`config.mk`:
```
export PLATFORM = asap7
export DESIGN_NAME = addsub_seq_resp
export DESIGN_NICKNAME = d
export VERILOG_FILES = /design/src/rtl/addsub_pkg.sv /design/src/rtl/addsub_chunk.sv /design/src/rtl/addsub_seq_resp.sv
export SDC_FILE = /design/constraint.sdc
export NUM_CORES = 1
export LEC_CHECK = 0
export BUFFER_PORTS_ARGS = -buffer_cell BUFx4_ASAP7_75t_R
export CORE_MARGIN = 1.2
export CORE_UTILIZATION = 35
export CORNER = TC
export DETAILED_ROUTE_END_ITERATION = 16
export MAX_ROUTING_LAYER = M5
export REMOVE_ABC_BUFFERS = 1
export SLEW_MARGIN = 10
export SYNTH_ARGS = -nofsm -noshare
export SYNTH_HDL_FRONTEND = slang
export SYNTH_SLANG_ARGS = --single-unit
```
`constraint.sdc`:
```
# times in ps, capacitances in fF
create_clock -name clk -period 2440 [get_ports clk]
set_input_delay 732 -clock clk [delete_from_list [all_inputs] [get_ports clk]]
set_output_delay 732 -clock clk [all_outputs]
set_load 2 [all_outputs]
```
`src/rtl/addsub_pkg.sv`:
```
// Shared types and helpers for the chunked add/subtract responder.
package addsub_pkg;

  localparam int DEF_WIDTH = 32;
  localparam int DEF_CHUNK = 8;

  typedef enum logic [1:0] {
    IDLE = 2'd0,
    CALC = 2'd1,
    DONE = 2'd2
  } state_e;

  // Signed overflow: operands (after the subtract inversion) agree in sign
  // but the result sign differs from them.
  function automatic logic calc_ovf(input logic a_msb, input logic b_msb,
                                    input logic s_msb);
    return (a_msb == b_msb) && (s_msb != a_msb);
  endfunction

endpackage

```
`src/rtl/addsub_chunk.sv`:
```
// Combinational W-bit adder slice with carry in/out.
module addsub_chunk #(
  parameter int W = 8
) (
  input  logic [W-1:0] a,
  input  logic [W-1:0] b,
  input  logic         cin,
  output logic [W-1:0] s,
  output logic         cout
);

  assign {cout, s} = {1'b0, a} + {1'b0, b} + {{W{1'b0}}, cin};

endmodule

```
`src/rtl/addsub_seq_resp.sv`:
```
// Handshaked add/subtract responder: one CHUNK-wide slice per CALC cycle,
// carry rippled through a register between slices.
module addsub_seq_resp
  import addsub_pkg::*;
#(
  parameter int WIDTH = DEF_WIDTH,
  parameter int CHUNK = DEF_CHUNK
) (
  input  logic             clk,
  input  logic             rst_n,
  input  logic             in_valid,
  output logic             in_ready,
  input  logic [WIDTH-1:0] in_a,
  input  logic [WIDTH-1:0] in_b,
  input  logic             in_sub,
  output logic             out_valid,
  input  logic             out_ready,
  output logic [WIDTH-1:0] out_sum,
  output logic             out_carry,
  output logic             out_ovf,
  output logic             out_zero
);

  localparam int NCHUNK = WIDTH / CHUNK;
  localparam int IDXW   = (NCHUNK > 1) ? $clog2(NCHUNK) : 1;
  localparam int MSB    = WIDTH - 1;

  generate
    if (WIDTH % CHUNK != 0) begin : g_bad_chunk
      $error("addsub_seq_resp: WIDTH must be a multiple of CHUNK");
    end
  endgenerate

  state_e            state_q, state_d;
  logic [WIDTH-1:0]  a_q, a_d;
  logic [WIDTH-1:0]  b_q, b_d;        // b already inverted for subtract
  logic [WIDTH-1:0]  sum_q, sum_d;
  logic              carry_q, carry_d;
  logic [IDXW-1:0]   idx_q, idx_d;
  logic              in_ready_q, in_ready_d;
  logic              out_valid_q, out_valid_d;
  logic              out_carry_q, out_carry_d;
  logic              out_ovf_q, out_ovf_d;
  logic              out_zero_q, out_zero_d;

  logic [CHUNK-1:0]  c_a, c_b, c_s;
  logic              c_cout;
  logic              last_chunk;

  assign c_a        = a_q[idx_q*CHUNK +: CHUNK];
  assign c_b        = b_q[idx_q*CHUNK +: CHUNK];
  assign last_chunk = (idx_q == IDXW'(NCHUNK - 1));

  addsub_chunk #(.W(CHUNK)) u_chunk (
    .a    (c_a),
    .b    (c_b),
    .cin  (carry_q),
    .s    (c_s),
    .cout (c_cout)
  );

  // Next-state, datapath and registered-output logic.
  always_comb begin
    state_d     = state_q;
    a_d         = a_q;
    b_d         = b_q;
    sum_d       = sum_q;
    carry_d     = carry_q;
    idx_d       = idx_q;
    in_ready_d  = in_ready_q;
    out_valid_d = out_valid_q;
    out_carry_d = out_carry_q;
    out_ovf_d   = out_ovf_q;
    out_zero_d  = out_zero_q;
    case (state_q)
      IDLE: begin
        if (in_valid) begin
          a_d        = in_a;
          b_d        = in_sub ? ~in_b : in_b;
          carry_d    = in_sub;     // +1 completes the two's-complement negate
          idx_d      = '0;
          in_ready_d = 1'b0;
          state_d    = CALC;
        end
      end
      CALC: begin
        sum_d[idx_q*CHUNK +: CHUNK] = c_s;
        carry_d = c_cout;
        if (last_chunk) begin
          idx_d       = '0;
          out_valid_d = 1'b1;
          out_carry_d = c_cout;
          out_ovf_d   = calc_ovf(a_q[MSB], b_q[MSB], sum_d[MSB]);
          out_zero_d  = ~|sum_d;
          state_d     = DONE;
        end else begin
          idx_d = idx_q + 1'b1;
        end
      end
      DONE: begin
        if (out_ready) begin
          out_valid_d = 1'b0;
          in_ready_d  = 1'b1;
          state_d     = IDLE;
        end
      end
      default: begin
        out_valid_d = 1'b0;
        in_ready_d  = 1'b1;
        state_d     = IDLE;
      end
    endcase
  end

  // State registers; async reset drops any in-flight result.
  always_ff @(posedge clk or negedge rst_n) begin
    if (!rst_n) begin
      state_q     <= IDLE;
      a_q         <= '0;
      b_q         <= '0;
      sum_q       <= '0;
      carry_q     <= 1'b0;
      idx_q       <= '0;
      in_ready_q  <= 1'b1;
      out_valid_q <= 1'b0;
      out_carry_q <= 1'b0;
      out_ovf_q   <= 1'b0;
      out_zero_q  <= 1'b0;
    end else begin
      state_q     <= state_d;
      a_q         <= a_d;
      b_q         <= b_d;
      sum_q       <= sum_d;
      carry_q     <= carry_d;
      idx_q       <= idx_d;
      in_ready_q  <= in_ready_d;
      out_valid_q <= out_valid_d;
      out_carry_q <= out_carry_d;
      out_ovf_q   <= out_ovf_d;
      out_zero_q  <= out_zero_d;
    end
  end

  assign in_ready  = in_ready_q;
  assign out_valid = out_valid_q;
  assign out_sum   = sum_q;
  assign out_carry = out_carry_q;
  assign out_ovf   = out_ovf_q;
  assign out_zero  = out_zero_q;

endmodule
```
`asap7_excerpts/config.mk`:
```
# Excerpt of asap7/config.mk
# The design's config.mk overrides what is set with ?=.
export DONT_USE_CELLS          = *x1p*_ASAP7* *xp*_ASAP7*
export DONT_USE_CELLS          += SDF* ICG*
export PLACE_DENSITY ?= 0.60
export MIN_ROUTING_LAYER       ?= M2
export MIN_CLK_ROUTING_LAYER   ?= M4
export MAX_ROUTING_LAYER       ?= M7
```
`asap7_excerpts/tech.lef`:
```
# Excerpt of asap7/lef/asap7_tech_1x_201209.lef
LAYER M2
  TYPE ROUTING ;
  DIRECTION HORIZONTAL ;
  WIDTH 0.018 ;
  PITCH 0.045 0.036 ;
END M2
LAYER M3
  TYPE ROUTING ;
  DIRECTION VERTICAL ;
  PITCH 0.036 ;
  WIDTH 0.018 ;
END M3
LAYER M4
  TYPE ROUTING ;
  DIRECTION HORIZONTAL ;
  PITCH 0.048 ;
  WIDTH 0.024 ;
END M4
LAYER M5
  TYPE ROUTING ;
  DIRECTION VERTICAL ;
  PITCH 0.048 ;
  WIDTH 0.024 ;
END M5
LAYER M6
  TYPE ROUTING ;
  DIRECTION HORIZONTAL ;
  PITCH 0.064 ;
  WIDTH 0.032 ;
END M6
LAYER M7
  TYPE ROUTING ;
  DIRECTION VERTICAL ;
  PITCH 0.064 ;
  WIDTH 0.032 ;
  TYPE ROUTING ;
  DIRECTION VERTICAL ;
END M7
# Excerpt of asap7/lef/asap7sc7p5t_28_R_1x_220121a.lef
SITE asap7sc7p5t
  CLASS CORE ;
  SIZE 0.054 BY 0.270 ;
END asap7sc7p5t
```
`asap7_excerpts/setRC.tcl`:
```
# Excerpt of asap7/setRC.tcl
# kohm/um and fF/um, for estimates until the routed wires are extracted.
set_layer_rc -layer M2 -resistance 4.62311E-02 -capacitance 1.84542E-01
set_layer_rc -layer M3 -resistance 3.63251E-02 -capacitance 1.53955E-01
set_layer_rc -layer M4 -resistance 2.03083E-02 -capacitance 1.89434E-01
set_layer_rc -layer M5 -resistance 1.93005E-02 -capacitance 1.71593E-01
set_layer_rc -layer M6 -resistance 1.18619E-02 -capacitance 1.76146E-01
set_layer_rc -layer M7 -resistance 1.25311E-02 -capacitance 1.47030E-01
set_wire_rc -signal -resistance 3.23151E-02 -capacitance 1.73323E-01
set_wire_rc -clock -resistance 5.13971E-02 -capacitance 1.44549E-01
```
`asap7_excerpts/cells.lib`:
```
/* Excerpt of the cell library that the flow read, with its values unchanged. It holds, for a
   selection of cell families, the type with the most total area after synthesis of run 1. Some
   cells of the worst setup path after layout of run 1 are included. Some of that path's arcs have
   their delay table, with only the index points near the path's slews and loads. Where several
   tables fit an arc's edges, the slowest sets its delay; tables that set no delay on this path are
   left out. Units and nominal conditions, the same in each file, are given once. Everything else is
   left out. */
/* asap7/lib/NLDM/asap7sc7p5t_AO_RVT_TT_nldm_211120.lib.gz */
library (asap7sc7p5t_AO_RVT_TT_nldm_211120) {
  delay_model : table_lookup;
  capacitive_load_unit (1,ff);
  leakage_power_unit : "1pW";
  time_unit : "1ps";
  voltage_unit : "1V";
  nom_temperature : 25;
  nom_voltage : 0.7;
  operating_conditions (PVT_0P7V_25C) {
    process : 1;
    temperature : 25;
    voltage : 0.7;
  }
  lu_table_template (delay_template_7x7_x1) {
    variable_1 : input_net_transition;
    variable_2 : total_output_net_capacitance;
  }
  cell (AO21x1_ASAP7_75t_R) {
    area : 0.08748;
    leakage_power () {
      value : 121.333;
    }
    pin (Y) {
      direction : output;
      function : "(A1 * A2) + (B)";
      timing () {
        related_pin : "B";
        timing_sense : positive_unate;
        timing_type : combinational;
        when : "(!A1 * A2)";
        cell_rise (delay_template_7x7_x1) {
          index_1 ("10, 20");
          index_2 ("0.72, 1.44");
          values ( \
            "15.5146, 18.6053", \
            "18.483, 21.5831" \
          );
        }
      }
    }
    pin (A1) {
      direction : input;
      capacitance : 0.556025;
    }
    pin (A2) {
      direction : input;
      capacitance : 0.57002;
    }
    pin (B) {
      direction : input;
      capacitance : 0.570737;
    }
  }
}
/* asap7/lib/NLDM/asap7sc7p5t_INVBUF_RVT_TT_nldm_220122.lib.gz */
library (asap7sc7p5t_INVBUF_RVT_TT_nldm_211120) {
  lu_table_template (delay_template_7x7_x1) {
    variable_1 : input_net_transition;
    variable_2 : total_output_net_capacitance;
  }
  cell (BUFx3_ASAP7_75t_R) {
    area : 0.08748;
    pin (Y) {
      direction : output;
      function : "A";
      timing () {
        related_pin : "A";
        timing_sense : positive_unate;
        timing_type : combinational;
        cell_rise (delay_template_7x7_x1) {
          index_1 ("160, 320");
          index_2 ("46.08, 92.16");
          values ( \
            "103.187, 164.469", \
            "115.86, 176.886" \
          );
        }
      }
    }
    pin (A) {
      direction : input;
      capacitance : 0.62959;
    }
  }
  cell (BUFx4_ASAP7_75t_R) {
    area : 0.10206;
    pin (Y) {
      direction : output;
      function : "A";
      timing () {
        related_pin : "A";
        timing_sense : positive_unate;
        timing_type : combinational;
        cell_rise (delay_template_7x7_x1) {
          index_1 ("5, 10");
          index_2 ("2.88, 5.76");
          values ( \
            "23.7587, 27.5835", \
            "25.4088, 29.4016" \
          );
        }
      }
    }
    pin (A) {
      direction : input;
      capacitance : 0.538751;
    }
  }
}
/* asap7/lib/NLDM/asap7sc7p5t_OA_RVT_TT_nldm_211120.lib.gz */
library (asap7sc7p5t_OA_RVT_TT_nldm_211120) {
  cell (OA21x2_ASAP7_75t_R) {
    area : 0.10206;
    leakage_power () {
      value : 177.822;
    }
    pin (Y) {
      direction : output;
      function : "(A1 * B) + (A2 * B)";
    }
    pin (A1) {
      direction : input;
      capacitance : 0.554684;
    }
    pin (A2) {
      direction : input;
      capacitance : 0.584891;
    }
    pin (B) {
      direction : input;
      capacitance : 0.572654;
    }
  }
}
/* asap7/lib/NLDM/asap7sc7p5t_SEQ_RVT_TT_nldm_220123.lib */
library (asap7sc7p5t_SEQ_RVT_TT_nldm_220123) {
  cell (DFFASRHQNx1_ASAP7_75t_R) {
    area : 0.37908;
    leakage_power () {
      value : 288.555;
    }
    pin (QN) {
      direction : output;
      function : "IQN";
    }
    pin (CLK) {
      direction : input;
      capacitance : 0.462899;
    }
    pin (D) {
      direction : input;
      capacitance : 0.561679;
    }
    pin (RESETN) {
      direction : input;
      capacitance : 0.73979;
    }
    pin (SETN) {
      direction : input;
      capacitance : 1.07945;
    }
    ff (IQN,IQNN) {
      clear : "!SETN";
      clocked_on : "CLK";
      next_state : "!D";
      preset : "!RESETN";
    }
  }
}
/* asap7/lib/NLDM/asap7sc7p5t_SIMPLE_RVT_TT_nldm_211120.lib.gz */
library (asap7sc7p5t_SIMPLE_RVT_TT_nldm_211120) {
  lu_table_template (delay_template_7x7_x1) {
    variable_1 : input_net_transition;
    variable_2 : total_output_net_capacitance;
  }
  cell (AND2x2_ASAP7_75t_R) {
    area : 0.08748;
    pin (Y) {
      direction : output;
      function : "(A * B)";
      timing () {
        related_pin : "B";
        timing_sense : positive_unate;
        timing_type : combinational;
        cell_rise (delay_template_7x7_x1) {
          index_1 ("80, 160, 320");
          index_2 ("1.44, 2.88");
          values ( \
            "35.9253, 39.6315", \
            "44.7857, 48.6958", \
            "55.5272, 59.9823" \
          );
        }
      }
    }
    pin (A) {
      direction : input;
      capacitance : 0.483326;
    }
    pin (B) {
      direction : input;
      capacitance : 0.526322;
    }
  }
  cell (AND3x1_ASAP7_75t_R) {
    area : 0.08748;
    pin (Y) {
      direction : output;
      function : "(A * B * C)";
      timing () {
        related_pin : "C";
        timing_sense : positive_unate;
        timing_type : combinational;
        cell_rise (delay_template_7x7_x1) {
          index_1 ("10, 20");
          index_2 ("11.52, 23.04, 46.08");
          values ( \
            "69.1707, 114.61, 205.326", \
            "70.8849, 116.319, 207.043" \
          );
        }
      }
    }
    pin (A) {
      direction : input;
      capacitance : 0.589755;
    }
    pin (B) {
      direction : input;
      capacitance : 0.553015;
    }
    pin (C) {
      direction : input;
      capacitance : 0.55229;
    }
  }
  cell (NAND2x1_ASAP7_75t_R) {
    area : 0.08748;
    leakage_power () {
      value : 91.2355;
    }
    pin (Y) {
      direction : output;
      function : "(!A) + (!B)";
    }
    pin (A) {
      direction : input;
      capacitance : 0.990183;
    }
    pin (B) {
      direction : input;
      capacitance : 0.990331;
    }
  }
}
```
# --- Cells and area after synthesis of run 1, for the excerpt's cell types ---
synth_cells_by_type:
  columns: ["lib_cell", "count", "total_area_um2"]
  rows:
  - ["DFFASRHQNx1", 106, 40.182]
  - ["OA21x2", 68, 6.940]
  - ["AO21x1", 77, 6.736]
  - ["NAND2x1", 64, 5.599]
  - ["AND2x2", 30, 2.624]
  - ["AND3x1", 14, 1.225]
  - ["BUFx3", 4, 0.350]
  - ["types not in the excerpt (33)", 292, 30.341]
  - ["all cells", 655, 93.997]

# --- Slew, load and delay along the final worst setup path of run 1 ---
# Loads are pin plus wire capacitance. Wire resistance can move a delay away from a plain table lookup.
layout_path_start:
  path_kind: "input to register"
  input_arrival_ps: 732.0
layout_arcs:
  columns: ["lib_cell", "pins", "edge_in_out", "input_wire_delay_ps", "input_transition_ps", "fanout", "load_fF", "arc_delay_ps", "t_out_ps"]
  rows:
  - ["BUFx4", "A->Y", "rise->rise", 0.1, 0.2, 4, 2.55, 21.7, 753.8]
  - ["AND3x1", "C->Y", "rise->rise", 0.1, 12.8, 28, 23.94, 115.9, 869.8]
  - ["BUFx3", "A->Y", "rise->rise", 1.3, 226.3, 56, 51.95, 104.3, 975.4]
  - ["AND2x2", "B->Y", "rise->rise", 18.3, 182.5, 1, 0.73, 44.3, 1038.1]
  - ["AO21x1", "B->Y", "rise->rise", 0.1, 14.1, 1, 0.62, 16.3, 1054.4]
layout_capture:
  arrival_ps: 1054.5
  t_required_ps: 2489.9
  slack_ps: 1435.4

==> results of run 1 <==
## routing by layer
metal  GRT usage  vias to the layer above
M1             -                     2433
M2         0.170                     3446
M3         0.130                      302
M4        0.0141                       55
M5        0.0217                        0
M6             -                        0
M7             -                        -
## worst max path at each step
| stage | endpoint | cells after the start | slack, ps |
|---|---|---|---|
| detailed placement | a_q[25] | 5 | 1365 |
| CTS | a_q[25] | 5 | 1439 |
| floorplan | a_q[17] | 3 | 1326 |
| finish | a_q[25] | 5 | 1435 |
| global placement | a_q[25] | 5 | 1371 |
| global route | a_q[25] | 5 | 1425 |
## placed cells by master (no fill, tap or decap), types with 8 or more instances in the layout
cell / count
OAI21x1: 9
AND2x2: 30
NOR2x1: 42
AO21x1: 77
XNOR2x2: 21
BUFx4: 114
AO211x2: 8
INVx1: 71
DFFASRHQNx1: 106
OR2x2: 11
OA21x2: 68
NAND2x1: 64
AND3x1: 14
OA211x2: 19
TIEHIx1: 106
XOR2x2: 21
## cell usage after synthesis, types with 8 or more instances
cell type    instances  area [µm²]
DFFASRHQNx1        106        40.2
AO21x1              77        6.74
AND2x2              30        2.62
NAND2x1             64        5.60
OAI21x1              9        1.05
AO211x2              8        1.87
OA21x2              68        6.94
OA211x2             19        2.22
OR2x2               11       0.962
BUFx2               31        2.26
XOR2x2              21        3.37
INVx1               71        3.11
XNOR2x2             21        3.37
NOR2x1              42        3.67
AND3x1              14        1.22
## critical path, delay by kind of cell
family	cells	cell delay (ps)
compound gates	1	16
buf+inv	2	126
simple gates	2	160
## cell families (layout without fill, tap and decap cells)
family / after synthesis / count (layout)
DFF: 106 / 106
and+or+nand+nor: 180 / 180
xor gates and xnor gates: 42 / 42
other: 1 / 106
AOI/OAI and AO/OA: 208 / 208
adders and majority gates: 7 / 7
buffers and inverters: 111 / 198
## registers in the layout (all words and copies together), names as in the netlist
register	count
a_q	32
b_q	32
carry_q	1
idx_q	2
in_ready	1
out_carry	1
out_ovf	1
out_sum	32
out_valid	1
out_zero	1
state_q	2
## layout make-up
cell class / count / area [µm²]
clock inverters: 3 / 0.248
clock buffers: 13 / 1.55
multi-input cells: 437 / 47.2
fillers: 1344 / 153
well taps: 120 / 3.50
inverters: 72 / 3.16
repair buffers: 110 / 11.2
tie cells: 106 / 4.64
flip-flops and latches: 106 / 40.2
## through the flow
| stage | setup WS, ps | instance area (µm²) |
|---|---|---|
| 3_3_place_gp | 1371 | 110 |
| 4_1_cts | 1439 | 112 |
| 6_report | 1435 | 112 |
| 5_1_grt | 1425 | 112 |
| 2_1_floorplan | 1326 | 95.2 |
| 3_5_place_dp | 1365 | 110 |
==> metrics.cfg, run 1 <==
[run_status]
status = finished clean

[routing]
wl_m3_um = 905
wl_m2_um = 848
wl_per_cell_um = 2.02
vias_per_cell = 6.45
highest_layer = M5
drc = 0
firstDrtPassIters = 4
dr.first_iter.drc_count = 130
totalWireLength_um = 1960
ant_nets = 0
wl_m4_um = 132
vias = 6236

[synth]
yosysUniqueCellTypes = 40
syn_avg_cell_area_um2 = 0.144
ys_async_sr_fraction = 1.00
yosys_warnings = 1
synth_seq_cells = 106
synth-xor-area-share = 0.0717
synth_compound_area_frac = 0.245
seq_area_frac_synth = 0.427
synthAdderAreaFrac = 0.0121
synthCells = 655
synth_flop_cell = DFFASRHQNx1
synth-simple-area-share = 0.173
synth_comb_area_leader = compound AO/OA/AOI/OAI gates
synth_area_um2 = 94.0

[sta]
setup_tns_ps = 0
finalCritPeriodShare = 0.412
rsz0062_at_grt = false
slew_viol_final = 0
holdWs_ps = 57.2
clock_skew_ps = 6.36
hold_viol = 0
max_slew.worst_pin.slew_ps = 227
maxSlewHeadroom = 0.291
fmax_mhz = 995
finalSetupViolCount = 0
post-route-min-period_ps = 1005

[critical_path]
r2r_cells = 21
cp.required_ps = 2490
slowest_delay_ps = 116
crit_chain = BUFx4 > AND3x1 > BUFx3 > AND2x2 > AO21x1
crit_type = primary input to register
cp-startpoint = in_valid
arrival_ps = 1054
crit_fanout = 56
r2r_slack_ps = 1528
crit_path_top_delay_cell = AND3x1
reg2reg_to = out_zero
end_kind = register
reg2reg_from = idx_q[0]
setup.worst_path.start_class = primary input

[floorplanning]
start_util = 0.356
ios = 106
fp-row-count = 60
die_y_um = 18.8
design.die.area_um2 = 353
fp.dieW_um = 18.8
core_area_um2 = 264

[cells_and_area]
final_layout_size_suffix_gt1_frac = 0.375
postLayoutCoreUtil = 0.422
layoutNonFillerInstCount = 967
finalNetCount = 914
antenna_cells = 0
area_delta_synth_final_pct = 18.7

[cts]
cts_tree = built
root_buffer = BUFx4
cts-buffers-inserted = 9
cts_resized = 0
h-tree-depth = 3
cts.sinks = 106
holdBufCountCts = 0
cts_setup_buffers = 0
cts_buffer_depth = 2
insertion_delay_ps = 69
clkTransAtPathRegs_ps = 29

[global_route]
grt_pass1_wl_um = 3050
grt_usage = 0.0891
grt_start_max_net_pins = 64
grt_overflow = 0
grt_pass1_vias = 5874

[placement]
place_congestion = 0.564
port_buffers = 105
hpwl_um = 1420
placedCellCount = 951

[min_path]
hp-start = in_ready
holdCritPathClass = register to register
min_path_cells = 1
min_to = in_ready

[run]
maxCapViolCount = 0

Power of run 1 is left out: the tool's default activity adds up to more than one toggle a clock period on the data nets, which glitch-free logic cannot reach.
==> run 2, diff against run 1 <==
==> constraint.sdc (replaced) <==
# times in ps, capacitances in fF
create_clock -name clk -period 870 [get_ports clk]
set_input_delay 261 -clock clk [delete_from_list [all_inputs] [get_ports clk]]
set_output_delay 261 -clock clk [all_outputs]
set_load 2 [all_outputs]
==> metrics.cfg, run 2 (synthesis results as in run 1) <==
[cells_and_area]
finalNetCount = 919
area_delta_synth_final_pct = 18.8
antenna_cells = 0
final_area_um2 = 112
final_cell_mix = 114 x BUFx4, 106 x DFFASRHQNx1, 106 x TIEHIx1
postLayoutCoreUtil = 0.423
final_layout_size_suffix_gt1_frac = 0.378
final_common_cell = BUFx4

[min_path]
hp-start = in_ready
holdCritPathClass = register to register

[sta]
slew_viol_final = 0
max_slew.worst_pin.slew_ps = 209
post-route-min-period_ps = 745
finalWorstSetupSlack_ps = 125
setup_tns_ps = 0
fmax_mhz = 1340
clock_skew_ps = 5.03
finalCritPeriodShare = 0.856
finalSetupViolCount = 0
rsz0062_at_grt = false
maxSlewHeadroom = 0.346
hold_viol = 0

[critical_path]
setup.worst_path.start_class = register
reg2reg_from = idx_q[1]
cp.required_ps = 920
end_kind = register
crit_type = register to register
cp-startpoint = idx_q[1]
crit_fanout = 17
arrival_ps = 795
crit_chain = BUFx3 > INVx2 > OAI21x1 > AO21x1 > FAx1 > INVx1 > OR3x1 > AND4x2 > AOI211x1 > NOR2x1 > MAJx2 > MAJx2 > FAx1 > BUFx3 > AO21x1 > AO22x1 > AO32x1 > AND4x1 > AND4x1 > OA21x2 > AND5x2 > OA211x2
crit_path_top_delay_cell = DFFASRHQNx1
slowest_delay_ps = 114

[cts]
cts_setup_buffers = 0
cts_tree = built
insertion_delay_ps = 68
cts.sinks = 106
root_buffer = BUFx4
cts_buffer_depth = 2
cts-buffers-inserted = 9
cts_resized = 0
holdBufCountCts = 0
clkTransAtPathRegs_ps = 29
h-tree-depth = 3

[routing]
drc = 0
wl_per_cell_um = 1.99
vias = 6352
vias_per_cell = 6.55
wl_m2_um = 829
wl_m4_um = 153
firstDrtPassIters = 4
wl_m3_um = 876
dr.first_iter.drc_count = 96
highest_layer = M5
ant_nets = 0
totalWireLength_um = 1930

[floorplanning]
design.die.area_um2 = 353
fp.dieW_um = 18.8
die_y_um = 18.8
core_area_um2 = 264
start_util = 0.356
ios = 106
fp-row-count = 60

[placement]
place_area_um2 = 110
port_buffers = 105
pre_cts_slack_ps = 135
place_congestion = 0.592
hpwl_um = 1460

[run_status]
status = finished clean

[global_route]
grt_start_max_net_pins = 60
grt_pass1_vias = 5710
grt_pass1_wl_um = 2990
grt_overflow = 0
grt_usage = 0.0872

[run]
maxCapViolCount = 0

-- run 2: cell types whose count changed in the layout (fill, tap and decap cells not counted), sizes merged --
cell	delta
INV	-1
BUF	+4
-- run 2: worst paths after layout --
| check | cells past startpoint | to | slack, ps |
|---|---|---|---|
| min in group asynchronous | 1 | out_valid | 202 |
| setup reg to reg | 22 | out_zero | 125 |
| hold / removal | 1 | in_ready | 55 |
| hold reg to reg | 1 | in_ready | 55 |
| setup / recovery | 22 | out_zero | 125 |
| max in group asynchronous | 2 | b_q[27] | 529 |
-- run 2: per-layer routing --
metal / global-route usage / vias to the layer above
M5: 0.0213 / 0
M6: - / 0
M1: - / 2441
M3: 0.122 / 312
M4: 0.0184 / 62
M2: 0.169 / 3537
M7: - / -
-- run 2: critical path: cells and delay by family, from the launching register on --
| kind | cells | cell delay (ps) |
|---|---|---|
| AO/OA/AOI/OAI | 8 | 183 |
| adder cells (fa/ha/maj) | 4 | 125 |
| buffers and inverters | 4 | 124 |
| flip-flops | 1 | 114 |
| AND/OR/NAND/NOR | 6 | 178 |
-- run 2: per-stage QoR --
| stage | hold WS, ps | instances |
|---|---|---|
| after floorplan | 54.9 | 721 |
| after global placement | 57.2 | 956 |
| after detailed placement | 57.2 | 956 |
| after CTS | 56.0 | 970 |
| after global routing | 59.1 | 970 |
| final | 55.5 | 970 |
-- run 2: area by class of cell --
class	count	area (µm²)
fill	1396	153
sequential	106	40.2
inverter	72	3.16
timing repair buffer	115	11.6
clock buffer	12	1.27
multi-input combinational	437	47.2
clock inverter	2	0.160
tap	120	3.50
tie	106	4.64
Power of run 2 is left out for the same reason.
